`src/rtl/codec_job_scheduler_pkg.sv`:
```
// -----------------------------------------------------------------------------
// codec_job_scheduler_pkg
// Shared constants and types for the codec job scheduler:
//   - codec mode encodings driven on codec_mode
//   - requester op encodings carried on req_op
//   - scheduler FSM state enum
//   - op_to_mode(): maps a requester op to the codec mode that serves it
// -----------------------------------------------------------------------------
package codec_job_scheduler_pkg;

  localparam logic [2:0] MODE_IDLE   = 3'b000;
  localparam logic [2:0] MODE_ENCODE = 3'b001;
  localparam logic [2:0] MODE_DECODE = 3'b010;

  localparam logic OP_ENCODE = 1'b0;
  localparam logic OP_DECODE = 1'b1;

  typedef enum logic [2:0] {
    ST_IDLE,
    ST_ISSUE,
    ST_WAIT,
    ST_RESP,
    ST_GAP
  } state_e;

  function automatic logic [2:0] op_to_mode(input logic op);
    return (op == OP_DECODE) ? MODE_DECODE : MODE_ENCODE;
  endfunction

endpackage

```
`src/rtl/codec_job_scheduler_if.sv`:
```
// -----------------------------------------------------------------------------
// codec_job_scheduler_if
// Bundles the requester, codec and response signals of the scheduler.
//   req_valid/req_op/req_data/req_ready : two requesters, valid/ready accept
//   codec_mode/codec_data_in            : scheduler -> codec
//   codec_data_out/codec_done           : codec -> scheduler
//   rsp_valid/rsp_ready/rsp_id/rsp_err/rsp_data : result back to the consumer
// Modports:
//   slave  : the scheduler's view
//   master : the surrounding system (requesters, codec, consumer)
// -----------------------------------------------------------------------------
interface codec_job_scheduler_if #(
  parameter int N = 64
);
  logic [1:0]     req_valid;
  logic [1:0]     req_op;
  logic [2*N-1:0] req_data;
  logic [1:0]     req_ready;

  logic [2:0]     codec_mode;
  logic [N-1:0]   codec_data_in;
  logic [N-1:0]   codec_data_out;
  logic           codec_done;

  logic           rsp_valid;
  logic           rsp_ready;
  logic           rsp_id;
  logic           rsp_err;
  logic [N-1:0]   rsp_data;

  modport slave (
    input  req_valid, req_op, req_data, codec_data_out, codec_done, rsp_ready,
    output req_ready, codec_mode, codec_data_in, rsp_valid, rsp_id, rsp_err, rsp_data
  );

  modport master (
    output req_valid, req_op, req_data, codec_data_out, codec_done, rsp_ready,
    input  req_ready, codec_mode, codec_data_in, rsp_valid, rsp_id, rsp_err, rsp_data
  );

endinterface

```
`src/rtl/codec_job_scheduler_rr_arbiter2.sv`:
```
// -----------------------------------------------------------------------------
// codec_job_scheduler_rr_arbiter2
// Two-way round-robin arbiter.
//   clk, rst : clock, asynchronous active-high reset
//   req      : request per requester
//   advance  : the current grant is being taken; update the priority pointer
//   gnt      : one-hot grant (all zero when nothing requests)
// The pointer always moves to favour the requester that was not granted, so a
// lone requester also hands priority to the other side.
// -----------------------------------------------------------------------------
module codec_job_scheduler_rr_arbiter2 (
  input  logic       clk,
  input  logic       rst,
  input  logic [1:0] req,
  input  logic       advance,
  output logic [1:0] gnt
);

  logic ptr;  // requester currently favoured on contention

  // NOTE: always_comb assigns a default first so no path leaves gnt unassigned
  // and a latch cannot be inferred.
  always_comb begin
    gnt = req;
    if (req == 2'b11) gnt = ptr ? 2'b10 : 2'b01;
  end

  // NOTE: state registers use non-blocking assignments so every flop samples
  // values from before the clock edge, independent of statement order.
  always_ff @(posedge clk or posedge rst) begin
    if (rst) begin
      ptr <= 1'b0;
    end else if (advance) begin
      ptr <= gnt[0];  // granted 0 -> favour 1 next, granted 1 -> favour 0
    end
  end

endmodule

```
`src/rtl/codec_job_scheduler.sv`:
```
// -----------------------------------------------------------------------------
// codec_job_scheduler
// Shares one ENCODE/DECODE codec between two requesters. Jobs are accepted
// over valid/ready with round-robin arbitration, issued to the codec, and the
// result is returned tagged with the requester id. A per-job timer aborts the
// job with rsp_err=1 if the codec never signals done.
//   clk, rst : clock, asynchronous active-high reset
//   bus      : codec_job_scheduler_if.slave (requesters, codec, response)
// Sequence per job: IDLE (grant) -> ISSUE -> WAIT -> RESP -> GAP -> IDLE.
// -----------------------------------------------------------------------------
module codec_job_scheduler
  import codec_job_scheduler_pkg::*;
#(
  parameter int N       = 64,
  parameter int K       = 40,
  parameter int TIMEOUT = 255
) (
  input  logic                  clk,
  input  logic                  rst,
  codec_job_scheduler_if.slave  bus
);

  localparam int TW = $clog2(TIMEOUT + 1);
  localparam logic [TW-1:0] TIMER_MAX  = TW'(TIMEOUT);
  localparam logic [TW-1:0] TIMER_LAST = TW'(TIMEOUT - 1);

  state_e        state;
  logic [1:0]    gnt;
  logic          grant;
  logic          sel;
  logic          job_id;
  logic          job_op;
  logic [TW-1:0] timer;

  assign grant = (state == ST_IDLE) && (|bus.req_valid);
  assign sel   = gnt[1];

  // Accept pulse exists only in IDLE, so no job can be taken while one is in flight.
  assign bus.req_ready = (state == ST_IDLE) ? gnt : 2'b00;

  codec_job_scheduler_rr_arbiter2 u_arb (
    .clk     (clk),
    .rst     (rst),
    .req     (bus.req_valid),
    .advance (grant),
    .gnt     (gnt)
  );

  always_ff @(posedge clk or posedge rst) begin
    if (rst) begin
      state             <= ST_IDLE;
      job_id            <= 1'b0;
      job_op            <= OP_ENCODE;
      timer             <= '0;
      bus.codec_mode    <= MODE_IDLE;
      bus.codec_data_in <= '0;
      bus.rsp_valid     <= 1'b0;
      bus.rsp_id        <= 1'b0;
      bus.rsp_err       <= 1'b0;
      bus.rsp_data      <= '0;
    end else begin
      case (state)
        ST_IDLE: begin
          if (grant) begin
            // Requester inputs are sampled here only; the codec sees them from ISSUE on.
            job_id            <= sel;
            job_op            <= bus.req_op[sel];
            bus.codec_mode    <= op_to_mode(bus.req_op[sel]);
            bus.codec_data_in <= sel ? bus.req_data[2*N-1:N] : bus.req_data[N-1:0];
            state             <= ST_ISSUE;
          end
        end

        ST_ISSUE: begin
          timer <= '0;
          state <= ST_WAIT;
        end

        ST_WAIT: begin
          timer <= (timer == TIMER_MAX) ? timer : timer + 1'b1;
          // done is checked before the timeout so a last-cycle done still succeeds.
          if (bus.codec_done) begin
            bus.rsp_valid  <= 1'b1;
            bus.rsp_err    <= 1'b0;
            bus.rsp_id     <= job_id;
            bus.rsp_data   <= (job_op == OP_DECODE)
                              ? {{(N-K){1'b0}}, bus.codec_data_out[K-1:0]}
                              : bus.codec_data_out;
            bus.codec_mode <= MODE_IDLE;
            state          <= ST_RESP;
          end else if (timer == TIMER_LAST) begin
            // timer holds the count of WAIT cycles already spent, so this is cycle TIMEOUT.
            bus.rsp_valid  <= 1'b1;
            bus.rsp_err    <= 1'b1;
            bus.rsp_id     <= job_id;
            bus.rsp_data   <= '0;
            bus.codec_mode <= MODE_IDLE;
            state          <= ST_RESP;
          end
        end

        ST_RESP: begin
          if (bus.rsp_ready) begin
            bus.rsp_valid <= 1'b0;
            state         <= ST_GAP;
          end
        end

        ST_GAP: begin
          state <= ST_IDLE;
        end

        default: begin
          state <= ST_IDLE;
        end
      endcase
    end
  end

endmodule

```
`src/flat_wrapper.sv`:
```
// flat-port wrapper written by rule: the top's interface ports become plain ports
module codec_job_scheduler_flat import codec_job_scheduler_pkg::*;
#(
  parameter int N       = 64,
  parameter int K       = 40,
  parameter int TIMEOUT = 255
)
  (clk, rst, bus_req_valid, bus_req_op, bus_req_data, bus_codec_data_out, bus_codec_done, bus_rsp_ready, bus_req_ready, bus_codec_mode, bus_codec_data_in, bus_rsp_valid, bus_rsp_id, bus_rsp_err, bus_rsp_data);
  codec_job_scheduler_if #(.N(N)) bus_i ();
  input  logic clk;
  input  logic rst;
  input wire logic [$bits(bus_i.req_valid)-1:0] bus_req_valid;
  input wire logic [$bits(bus_i.req_op)-1:0] bus_req_op;
  input wire logic [$bits(bus_i.req_data)-1:0] bus_req_data;
  input wire logic [$bits(bus_i.codec_data_out)-1:0] bus_codec_data_out;
  input wire logic [$bits(bus_i.codec_done)-1:0] bus_codec_done;
  input wire logic [$bits(bus_i.rsp_ready)-1:0] bus_rsp_ready;
  output wire logic [$bits(bus_i.req_ready)-1:0] bus_req_ready;
  output wire logic [$bits(bus_i.codec_mode)-1:0] bus_codec_mode;
  output wire logic [$bits(bus_i.codec_data_in)-1:0] bus_codec_data_in;
  output wire logic [$bits(bus_i.rsp_valid)-1:0] bus_rsp_valid;
  output wire logic [$bits(bus_i.rsp_id)-1:0] bus_rsp_id;
  output wire logic [$bits(bus_i.rsp_err)-1:0] bus_rsp_err;
  output wire logic [$bits(bus_i.rsp_data)-1:0] bus_rsp_data;
  assign bus_i.req_valid = bus_req_valid;
  assign bus_i.req_op = bus_req_op;
  assign bus_i.req_data = bus_req_data;
  assign bus_i.codec_data_out = bus_codec_data_out;
  assign bus_i.codec_done = bus_codec_done;
  assign bus_i.rsp_ready = bus_rsp_ready;
  assign bus_req_ready = bus_i.req_ready;
  assign bus_codec_mode = bus_i.codec_mode;
  assign bus_codec_data_in = bus_i.codec_data_in;
  assign bus_rsp_valid = bus_i.rsp_valid;
  assign bus_rsp_id = bus_i.rsp_id;
  assign bus_rsp_err = bus_i.rsp_err;
  assign bus_rsp_data = bus_i.rsp_data;
  codec_job_scheduler #(.N(N), .K(K), .TIMEOUT(TIMEOUT)) u_core (.clk(clk), .rst(rst), .bus(bus_i));
endmodule
```
`config.mk`:
```
export PLATFORM = asap7
export DESIGN_NAME = codec_job_scheduler_flat
export DESIGN_NICKNAME = d
export VERILOG_FILES = /design/src/rtl/codec_job_scheduler_pkg.sv /design/src/rtl/codec_job_scheduler_if.sv /design/src/rtl/codec_job_scheduler_rr_arbiter2.sv /design/src/rtl/codec_job_scheduler.sv /design/src/flat_wrapper.sv
export SDC_FILE = /design/constraint.sdc
export NUM_CORES = 1
export LEC_CHECK = 0
export ABC_AREA = 1
export ABC_CLOCK_PERIOD_IN_PS = 730
export BUFFER_PORTS_ARGS = -buffer_cell BUFx2_ASAP7_75t_R
export CAP_MARGIN = 10
export CORE_MARGIN = 1.2
export CORE_UTILIZATION = 56
export CORNER = TC
export CTS_CLUSTER_SIZE = 20
export DETAILED_ROUTE_END_ITERATION = 10
export PLACE_DENSITY = 0.95
export SKIP_LAST_GASP = 1
export SLEW_MARGIN = 40
export SYNTH_ARGS = -nofsm -noshare
export SYNTH_HDL_FRONTEND = slang
export SYNTH_SLANG_ARGS = --single-unit
```
`constraint.sdc`:
```
# times in ps, capacitances in fF
create_clock -name clk -period 730 [get_ports clk]
set_clock_uncertainty 20 [all_clocks]
set_input_delay 109.5 -clock clk [delete_from_list [all_inputs] [get_ports clk]]
set_output_delay 109.5 -clock clk [all_outputs]
set_load 5 [all_outputs]
```
; ---- After elaboration in Yosys (flattened, before gate mapping)
; Index checks and enable logic that the tools add are counted.
; W data, S select, Z words.
[word_totals]
reg_bits = 148
output_inout_bits = 136
input_bits = 200
[op_classes]
n_eq_ne = 10
n_reduce_logical = 13
order_cmp = 1
n_addsub = 1
muxes = 28
[ops]
columns = op, count
row1 = $mux W64, 4
row2 = $mux W3, 7
row3 = $eq A8 B8 Y1 const B, 2
row4 = $pmux W8 S2, 1
row5 = $pmux W3 S4, 1
row6 = $reduce_and A3 Y1, 3
row7 = $add A8 B1 Y8 const B, 1
row8 = $mux W1, 8
row9 = $mux W2, 4
row10 = $mux W8, 1
row11 = $reduce_bool A2 Y1, 4
row12 = $eq A3 B2 Y1 const B, 2
row13 = $pmux W3 S2, 1
row14 = $reduce_and A2 Y1, 3
row15 = $ne A2 B2 Y1 const B, 2
row16 = $eq A3 B1 Y1 const B, 1
row17 = $logic_not A3 Y1, 1
row18 = $ne A3 B2 Y1 const B, 1
row19 = $eq A2 B2 Y1 const B, 1
row20 = $lt A1 B2 Y1 const B, 1
row21 = $ne A2 B1 Y1 const B, 1
row22 = $pmux W1 S2, 1
row23 = $reduce_or A2 Y1, 1
row24 = $logic_and A1 B1 Y1, 1

; ---- Longest topological paths before layout
; Gate-level depths: netlist of run 1.
[logic_depth]
word_depth = 7
ltp_mapped = 9
depth_no_buf = 7

; ---- Cells and area by module
; A second synthesis of run 1 with hierarchy kept.
[unflattened]
cells_unflattened = 848
hier_area_um2 = 113.447
[modules_own_cells]
columns = module, cells_each, instances, area_each_um2
row1 = codec_job_scheduler, 838, 1, 112.383
row2 = codec_job_scheduler_rr_arbiter2, 10, 1, 1.064

; ---- Least setup slack after synthesis of run 1
; Ideal clock, no wire load.
[synth_timing]
path_kind = in2out
from = input port bus_req_valid[0]
to = output port bus_req_ready[1]
t_arrival_ps = 206.6
path_buffers = 1
stages = 5
path_slack_ps = 393.9
required_time_ps = 600.5
path_cell_list = INVx1 -> OAI21x1 -> INVx1 -> BUFx3 -> AND2x2
[synth_between]
elab_chain_len = 3
[synth_rtl]
columns = element, line
row1 = "start, declared", flat_wrapper.sv:12  ; input wire logic [$bits(bus_i.req_valid)-1:0] bus_req_valid;
row2 = $eq A2 B2 Y1, codec_job_scheduler_rr_arbiter2.sv:25  ; if (req == 2'b11) gnt = ptr ? 2'b10 : 2'b01;
row3 = $mux W2, codec_job_scheduler_rr_arbiter2.sv:25
row4 = $mux W2, codec_job_scheduler.sv:39  ; assign bus.req_ready = (state == ST_IDLE) ? gnt : 2'b00;
row5 = "end, declared", flat_wrapper.sv:18  ; output wire logic [$bits(bus_i.req_ready)-1:0] bus_req_ready;
; No other way between the ends.

; ---- Worst setup path after layout of run 1
[layout_timing]
from = register u_core.state[2]
to = output port bus_req_ready[1]
[layout_between]
elab_chain_len = 2
[layout_rtl]
columns = element, line
row1 = "start, declared", codec_job_scheduler.sv:27  ; state_e state;
row2 = "start signal, assigned", codec_job_scheduler.sv:51  ; state <= ST_IDLE;
row3 = "start signal, assigned", codec_job_scheduler.sv:70  ; state <= ST_ISSUE;
row4 = "start signal, assigned", codec_job_scheduler.sv:76  ; state <= ST_WAIT;
row5 = $logic_not A3 Y1, codec_job_scheduler.sv:39
row6 = $mux W2, codec_job_scheduler.sv:39
; No other way between the ends.

==> metrics.yaml, run 1 <==
place.gp.congestion: 0.577
synth-seq-cells: 147
dr.pass1.iters: 4
dp_hpwl_um: 2270
yosysWarnings: 1
vias: 9479
power_frac_clock_pct: 15.0
rsz0062_at_grt: "false"
crit_slowest_cell: "DFFASRHQNx1"
seqPwrFrac_pct: 28.5
hold_viol_final: 0
slowest_delay_ps: 74
fin_tns_setup_ps: 0
preCtsSetupSlack_ps: 302
swShare_pct: 46.6
internal-power_uw: 791
cts_buffers: 17
die_y_um: 17
ff2ff_setup_slack_ps: 340
die_x_um: 17
cts_max_level: 4
cts_resized: 0
cts_root_buffer: "BUFx4"
holdWs_ps: 21.9
final_nets: 1596
drt_iter0_markers: 276
switching_power_uw: 692
powerDensity_nw_per_um2: 9390
crit_type: "register to primary output"
final.min_clock_period_ps: 405
fmax_ghz: 2.47
synth_area_leaders: "DFFASRHQNx1 47%, OAI21x1 10%, INVx1 8.9%"
cp_cell_sequence: "NAND2x2 -> NOR2x1 -> AND2x2 -> BUFx2"
postCtsSetupBuffers: 0
drc: 0
start_util_pct: 57.4
p_comb_share_pct: 56.4
core_area_um2: 208
cp-end-kind: "primary output"
io_buffers: 334
worstPathMaxFanout: 4
ctsHoldBuffers: 0
grt_pass1_vias: 8994
clock_latency_ps: 83
clock-sinks: 147
antenna_cells: 0
drv_slew: 0
clk_pin_slew_ps: 19
dieArea_um2: 289
routed_via_density: 6.26
slew-limit-headroom_pct: 34.1
wirelength_um: 2890
synthToLayoutAreaGrowth_pct: 32.3
grt_pass1_wl_um: 4470
period_share_pct: 55.5
overflow: 0
synth.avg_cell_area_um2: 0.128
ant_nets: 0
synth_top_area_share_pct: 46.7
detail_route.wl_per_cell_um: 1.91
ys_top_cells_by_count: "244 x INVx1, 147 x DFFASRHQNx1, 106 x OAI21x1"
setup_ws_ps: 325
hold_class: "input pin to async pin"
maxCapViolations: 0
yosysTopAreaCell: "DFFASRHQNx1"
final_core_util_pct: 76.0
worstPathRequired_ps: 601
synth_area_um2: 119
yosysSeqAreaShare_pct: 46.7
outcome: "completed"
ir_drop_v: 0.00377
ys_types: 26
async_reset_ff_share_pct: 100
grt_max_degree: 87
ios: 336
p_leak_uw: 0.106
drive_above_1_share_pct: 30.0
rows: 53
cts_buffer_depth: 2
cp-start-kind: "register"
synthFlopType: "DFFASRHQNx1"
tritoncts: "built"
synth_cells: 935
setup_viol: 0
track_usage_pct: 12.1
synth.most_common_cell: "INVx1"
cp.arrival_ps: 276
worst_pin_slew_ps: 211
-- sequential cells by signal, summed over array words and instances, names as in the netlist --
name,count
u_core.job_id,1
u_core.bus.rsp_id,1
u_core.bus.rsp_err,1
u_core.bus.codec_data_in,64
u_core.bus.codec_mode,2
u_core.bus.rsp_valid,1
u_core.u_arb.ptr,1
u_core.timer,8
u_core.job_op,1
u_core.state,3
u_core.bus.rsp_data,64
-- path summary, 6_finish.rpt --
| path | from | end | depth (start not counted) |
|---|---|---|---|
| worst max-delay path | u_core.state[2]$_DFFE_PP0P_ | bus_req_ready[1] | 4 |
| min in group clk | bus_req_data[47] | u_core.bus.codec_data_in[47]$_DFFE_PP0P_ | 3 |
| max in group asynchronous | rst | u_core.job_op$_DFFE_PP0P_ | 5 |
| worst max register to register | u_core.timer[0]$_DFFE_PP0P_ | u_core.bus.rsp_data[42]$_DFFE_PP0P_ | 8 |
| worst min-delay path | rst | u_core.bus.codec_data_in[29]$_DFFE_PP0P_ | 3 |
| worst min register to register | u_core.job_id$_DFFE_PP0P_ | u_core.bus.rsp_id$_DFFE_PP0P_ | 1 |
-- power by group through the flow --
stage	Clock [uW]	Combinational [uW]	Sequential (uW)
global placement	0	805	426
finish	223	837	423
detailed placement	0	832	429
global route	232	874	428
floorplan	0	656	425
CTS	224	836	423
-- worst max-delay path: cells and delay by family (launching register included) --
kind	cells	cell delay, ps
simple gates	3	87
buf+inv	1	28
flops	1	74
-- layer usage --
layer  wire (um)  GRT usage [%]  part of all wire, %  vias to the layer above
M6             0              0                    0                        0
M7             0              0                    0                        -
M3          1330           23.4                   46                      844
M1             -              -                    -                     3593
M2           837           24.3                   29                     4884
M5           166           4.27                  5.7                        0
M4           555           8.17                   19                      158
-- per-stage QoR --
stage	cells	total power (uW)	cell area (um2)
6_report	1515	1480	158
5_1_grt	1515	1530	158
4_1_cts	1510	1480	157
3_5_place_dp	1478	1260	151
3_3_place_gp	1472	1230	148
2_1_floorplan	1081	1080	126
-- cells in the final DEF (no fill, tap or decap), types with 2 or more instances in the layout --
master and instances:
AO21x1 88, BUFx2 335, CKINVDCx8 2, OR3x1 25, INVx4 5, NOR2x2 4, TIEHIx1 147, NAND3x1 2
BUFx6f 4, AOI21x1 10, NOR3x1 2, AND2x2 7, INVx1 242, BUFx24 2, AND3x1 43, DFFASRHQNx1 147
BUFx16f 4, CKINVDCx5p33 4, AO21x2 20, NAND2x2 5, BUFx10 16, INVx3 2, NAND2x1 97, OAI22x1 2
OAI21x1 106, NOR2x1 73, BUFx4 2
-- cell type report --
type	count	area, um2
clock buffer	17	3.37
clock inverter	15	3.05
fill	889	50.0
inverter	244	10.8
multi-input combinational	488	47.5
sequential	147	55.7
tap	106	3.09
tie	148	6.47
timing repair buffer	350	28.0
-- cells by family after synthesis --
group | share of synthesized area, %
buf+inv | 13.5
simple gates | 19.7
compound gates | 19.8
flops | 46.7
xor+xnor | 0.269
other cells | 0.0733
Power figures use the tool's default switching activity.
==> run 2, diff against run 1 <==
--- a/config.mk
+++ b/config.mk
@@ -6,15 +6,15 @@
 export NUM_CORES = 1
 export LEC_CHECK = 0
 export ABC_AREA = 1
-export ABC_CLOCK_PERIOD_IN_PS = 730
+export ABC_CLOCK_PERIOD_IN_PS = 360
 export BUFFER_PORTS_ARGS = -buffer_cell BUFx2_ASAP7_75t_R
 export CAP_MARGIN = 10
 export CORE_MARGIN = 1.2
-export CORE_UTILIZATION = 56
+export CORE_UTILIZATION = 47
 export CORNER = TC
 export CTS_CLUSTER_SIZE = 20
 export DETAILED_ROUTE_END_ITERATION = 10
-export PLACE_DENSITY = 0.95
+export PLACE_DENSITY = 0.88
 export SKIP_LAST_GASP = 1
 export SLEW_MARGIN = 40
 export SYNTH_ARGS = -nofsm -noshare
==> constraint.sdc (replaced) <==
# times in ps, capacitances in fF
create_clock -name clk -period 360 [get_ports clk]
set_clock_uncertainty 20 [all_clocks]
set_input_delay 54 -clock clk [delete_from_list [all_inputs] [get_ports clk]]
set_output_delay 54 -clock clk [all_outputs]
set_load 5 [all_outputs]
==> run 2 against run 1 <==
Via count is 22% higher. Register-to-register slack worse by 340 ps. Non-clock buffer count is 353 higher. Critical path depth is 2 higher.
==> metrics.yaml, run 2 (synthesis results as in run 1) <==
fin_tns_setup_ps: 0  # unchanged
clock-sinks: 147  # unchanged
worst_pin_slew_ps: 181  # -29.7 ps
drc: 0  # unchanged
largestRegisters: "u_core.bus.codec_data_in x64, u_core.bus.rsp_data x64, u_core.timer x8"
layout_common_cells: "675 x BUFx2, 242 x INVx1, 147 x DFFASRHQNx1, 147 x TIEHIx1, 106 x OAI21x1"
grt_pass1_wl_um: 5630  # +26%
cts_buffers: 17  # unchanged
io_buffers: 334  # unchanged
clk_pin_slew_ps: 16  # -3 ps
drv_slew: 0  # unchanged
vias: 11500  # +22%
dr.pass1.iters: 4  # unchanged
worstPathRequired_ps: 404  # -197 ps
period_share_pct: 99.3
total_power_uw: 3250  # +120%
rsz0062_at_grt: "false"
wirelength_um: 3750  # +30%
outcome: "completed"
multi_input_area_um2: 47.5  # unchanged
crit_type: "register to register"
overflow: 0  # unchanged
dieArea_um2: 336  # +16%
drt_iter0_markers: 247  # -11%
hold_path.startpoint: "bus_req_data[98]"
cts_resized: 0  # unchanged
ant_nets: 0  # unchanged
grt_pass1_vias: 11100  # +23%
holdWs_ps: 3.27  # -18.6 ps
powerDensity_nw_per_um2: 17900  # +90%
slew-limit-headroom_pct: 43.3  # +9.3 points
routed_via_density: 6.14  # -1.8%
final_common_cell: "BUFx2"
track_usage_pct: 12.8  # +0.69 points
ios: 336  # unchanged
cts_max_level: 4  # unchanged
drive_above_1_share_pct: 44.0  # +14 points
cp-end-kind: "register"
worstReg2RegStart: "u_core.state[0]$_DFFE_PP0P_"
tritoncts: "built"
fin_area_um2: 182  # +15%
maxCapViolations: 0  # unchanged
core_area_um2: 249  # +20%
startpoint: "u_core.state[0]$_DFFE_PP0P_"
p_leak_uw: 0.130  # +22%
rows: 58  # +9.4%
hold_viol_final: 0  # unchanged
cp-start-kind: "register"
cts_root_buffer: "BUFx4"
ir_drop_v: 0.00963  # +160%
clock_latency_ps: 83  # about the same
dp_hpwl_um: 2240  # -1.1%
setup_viol: 0  # unchanged
place.gp.congestion: 0.563  # -2.4%
die_x_um: 18.3  # +7.9%
detail_route.wl_per_cell_um: 2.00  # +4.8%
cp.arrival_ps: 401  # +125 ps
antenna_cells: 0  # unchanged
die_y_um: 18.3  # +7.9%
seqCellArea_um2: 55.7  # unchanged
synthToLayoutAreaGrowth_pct: 52.1
final.min_clock_period_ps: 358
ff2ff_setup_slack_ps: 2  # -338 ps
worstPathMaxFanout: 80  # +76
placed_area_um2: 151  # +0.59%
final_nets: 1949  # +22%
hold_class: "input pin to register"
fmax_ghz: 2.80
cts_buffer_depth: 2  # unchanged
start_util_pct: 48.0  # -9.4 points
fill_cells: 970  # +9.1%
grt_max_degree: 81  # -6.9%
run 2: changes by cell type in the layout (fill, tap and decap cells not counted), moves of 2 or more:
cell          previous run  this run
BUFx2                  335       675
BUFx3                    1        14
BUFx6f                   4        11
BUFx16f                  4         0
CKINVDCx5p33             4         0
BUFx10                  16        18
BUFx4f                   1         3
CKINVDCx8                2         0
INVx6                    1         3
run 2: area by class of cell:
cell class	count	share of cell area (%)
clock buffer	21	2.14
inverter	244	5.93
clock inverter	10	0.514
sequential	147	30.7
multi-input combinational	488	26.2
tie	148	3.57
timing repair buffer	703	29.1
tap	116	1.86
run 2: what timing repair did:
action / in CTS / in global routing
endpoints found under the setup margin: 1 / 0
hold endpoints to repair: 178 / 32
setup buffers: 1 / 0
hold buffers: 309 / 30
run 2: path summary, 6_finish.rpt:
kind,cells past startpoint,endpoint
setup reg to reg,6,u_core.bus.codec_data_in[47]$_DFFE_PP0P_
setup / recovery,6,u_core.bus.codec_data_in[47]$_DFFE_PP0P_
min in group asynchronous,4,u_core.bus.rsp_data[47]$_DFFE_PP0P_
max in group asynchronous,5,u_core.bus.rsp_data[39]$_DFFE_PP0P_
hold reg to reg,1,u_core.bus.rsp_id$_DFFE_PP0P_
hold / removal,5,u_core.bus.codec_data_in[34]$_DFFE_PP0P_
run 2: power breakdown:
part	leakage [uW]	internal [uW]	total (uW)	switching, uW
sequential	0.0244	780	858	78.6
combinational	0.0983	758	1950	1190
clock	0.00684	235	437	202
run 2: layer usage:
metal  wire (um)  vias up  track usage, %
M1             -     4298               -
M2          1090     5936            26.0
M3          1900     1135            26.6
M4           590      158            6.18
M5           169        2            4.12
M6             0        0               0
M7             0        -               0
run 2: critical path, stage by stage, from the launching register on:
cell         delay (ps)
DFFASRHQNx1          73
NAND2x2              23
OR3x1                45
BUFx24               36
AO21x1               48
OAI21x1              16
BUFx2                21
run 2: per-stage QoR:
| stage | cells | util (%) | worst slack, ps |
|---|---|---|---|
| floorplan | 1081 | - | 71.7 |
| global placement | 1502 | 60.9 | 37.5 |
| detailed placement | 1502 | 60.9 | 32.4 |
| CTS | 1843 | 71.9 | 10.1 |
| global route | 1877 | 73.0 | 2.58 |
| finish | 1877 | 73.0 | 2.38 |
==> run 3, diff against run 2 <==
--- a/config.mk
+++ b/config.mk
@@ -9,12 +9,14 @@
 export ABC_CLOCK_PERIOD_IN_PS = 360
 export BUFFER_PORTS_ARGS = -buffer_cell BUFx2_ASAP7_75t_R
 export CAP_MARGIN = 10
+export CELL_PAD_IN_SITES_DETAIL_PLACEMENT = 0
+export CELL_PAD_IN_SITES_GLOBAL_PLACEMENT = 2
 export CORE_MARGIN = 1.2
-export CORE_UTILIZATION = 47
+export CORE_UTILIZATION = 28
 export CORNER = TC
 export CTS_CLUSTER_SIZE = 20
 export DETAILED_ROUTE_END_ITERATION = 10
-export PLACE_DENSITY = 0.88
+export PLACE_DENSITY = 0.87
 export SKIP_LAST_GASP = 1
 export SLEW_MARGIN = 40
 export SYNTH_ARGS = -nofsm -noshare
==> run 3 against run 2 <==
Fmax increased by 4.5%. Critical path type unchanged. Via count shrank 1.5%. Sequential power shrank 0.8%.
==> metrics.yaml, run 3 (synthesis results as in run 1) <==
clock_latency_ps: 88  # +5 ps
fill_cells: 2056  # +110%
die_x_um: 23.0  # +26%
ant_nets: 0  # unchanged
ios: 336  # unchanged
vias: 11400  # -1.5%
dp_hpwl_um: 2400  # +6.8%
final_common_cell: "BUFx2"
drc: 0  # unchanged
start_util_pct: 28.7  # -19 points
period_share_pct: 95.1  # -4.3 points
powerDensity_nw_per_um2: 17000  # -4.9%
worstPathMaxFanout: 91  # +14%
dp.cells: 1530  # +1.9%
synthToLayoutAreaGrowth_pct: 60.7
grt_pass1_vias: 10100  # -8.8%
drive_above_1_share_pct: 47.6  # +3.6 points
multi_input_area_um2: 47.5  # +0.12%
slew-limit-headroom_pct: 49.3  # +6.0 points
slowest_delay_ps: 73  # about the same
cts_buffers: 17  # unchanged
track_usage_pct: 7.67  # -5.1 points
cp-start-kind: "register"
detail_route.wl_per_cell_um: 1.72  # -14%
cts_buffer_depth: 2  # unchanged
placed_area_um2: 152  # +0.29%
ff2ff_setup_slack_ps: 18  # +15 ps
routed_via_density: 5.60  # -8.9%
instances_no_fill: 2029  # +8.1%
worstPathRequired_ps: 408  # +5 ps
largestRegisters: "u_core.bus.codec_data_in x64, u_core.bus.rsp_data x64, u_core.timer x8"
final_nets: 2066  # +6.0%
final.min_clock_period_ps: 342  # -15.4 ps
worst_pin_slew_ps: 162  # -19.1 ps
p_leak_uw: 0.138  # +6.2%
rows: 75  # +29%
preCtsSetupSlack_ps: 45.0  # +12.6 ps
overflow: 0  # unchanged
setup_viol: 0  # unchanged
crit_family: "flip-flops"
die_y_um: 23.0  # +26%
layout_common_cells: "796 x BUFx2, 242 x INVx1, 147 x DFFASRHQNx1, 147 x TIEHIx1, 106 x OAI21x1"
hold_viol_final: 0  # unchanged
clock-sinks: 147  # unchanged
setup_ws_ps: 17.8  # +15.4 ps
io_buffers: 334  # unchanged
cp_cell_sequence: "NAND2x2 -> OR3x1 -> BUFx24 -> AO21x1 -> OAI21x1 -> BUFx2"
crit_slowest_cell: "DFFASRHQNx1"
antenna_cells: 0  # unchanged
clk_pin_slew_ps: 17  # about the same
fin_tns_setup_ps: 0  # unchanged
hold_class: "input pin to register"
cp-end-kind: "register"
cp.arrival_ps: 391  # -11 ps
grt_max_degree: 93  # +15%
rsz0062_at_grt: "false"
fin_area_um2: 192  # +5.7%
holdWs_ps: 11.6  # +8.31 ps
ir_drop_v: 0.00461  # -52%
wirelength_um: 3490  # -7.0%
dr.pass1.iters: 4  # unchanged
outcome: "completed"
tritoncts: "built"
drv_slew: 0  # unchanged
place.gp.congestion: 0.545  # -3.3%
drt_iter0_markers: 204  # -17%
cp.buffers_inverters: 2  # unchanged
dieArea_um2: 531  # +58%
fmax_ghz: 2.92  # +4.5%
maxCapViolations: 0  # unchanged
crit_type: "register to register"
core_area_um2: 417  # +68%
cts_max_level: 4  # unchanged
seqCellArea_um2: 55.7  # unchanged
cts_root_buffer: "BUFx4"
grt_pass1_wl_um: 5220  # -7.3%
## run 3: cell type report
| class | instances | share of cell area (%) |
|---|---|---|
| timing repair buffer | 820 | 31.9 |
| sequential | 147 | 29.0 |
| multi-input combinational | 488 | 24.8 |
| inverter | 244 | 5.61 |
| tie | 148 | 3.37 |
| tap | 150 | 2.28 |
| clock buffer | 19 | 1.95 |
| clock inverter | 13 | 1.08 |
## run 3: report_power, final
| group | switching, uW | internal [uW] | total (uW) | leakage, uW |
|---|---|---|---|---|
| clock | 229 | 240 | 469 | 0.00740 |
| sequential | 72.0 | 779 | 851 | 0.0244 |
| combinational | 1170 | 777 | 1940 | 0.106 |
| total | 1470 | 1800 | 3260 | 0.138 |
## run 3: worst min-delay path: cells and delay by family
| family | cells | cell delay (ps) |
|---|---|---|
| AND/OR/NAND/NOR | 1 | 12 |
| AO/OA/AOI/OAI | 2 | 30 |
| buffers and inverters | 2 | 37 |
## run 3: layer usage
layer | vias up | share of wire (%) | track usage (%) | wire length [um]
M1 | 4533 | - | - | -
M5 | 2 | 3.7 | 2.49 | 130
M3 | 736 | 43 | 13.2 | 1490
M4 | 140 | 15 | 4.82 | 511
M2 | 5944 | 39 | 17.7 | 1360
M6 | 0 | 0 | 0 | 0
M7 | - | 0 | 0 | 0
## run 3: per-stage QoR
| stage | utilization, % | power, uW |
|---|---|---|
| after floorplan | - | 2190 |
| after global placement | 36.4 | 2540 |
| after detailed placement | 36.4 | 2550 |
| after CTS | 43.3 | 3230 |
| after global routing | 46.1 | 3400 |
| final | 46.1 | 3260 |
## run 3: timing repair
item | 4_1_cts | 5_1_grt
endpoints found under the setup margin | 0 | 22
setup buffers | 0 | 3
hold buffers | 314 | 148
gates resized for setup | 0 | 1
endpoints found under the hold margin | 181 | 108
## run 3: final timing paths
| path | from | cells past startpoint | endpoint |
|---|---|---|---|
| worst max-delay path | u_core.state[0]$_DFFE_PP0P_ | 6 | u_core.bus.codec_data_in[24]$_DFFE_PP0P_ |
| worst min-delay path | bus_req_op[0] | 5 | u_core.job_op$_DFFE_PP0P_ |
| worst max register to register | u_core.state[0]$_DFFE_PP0P_ | 6 | u_core.bus.codec_data_in[24]$_DFFE_PP0P_ |
| worst min register to register | u_core.job_id$_DFFE_PP0P_ | 1 | u_core.bus.rsp_id$_DFFE_PP0P_ |
| max in group asynchronous | rst | 6 | u_core.bus.codec_data_in[34]$_DFFE_PP0P_ |
| min in group asynchronous | rst | 5 | u_core.bus.rsp_data[50]$_DFFE_PP0P_ |
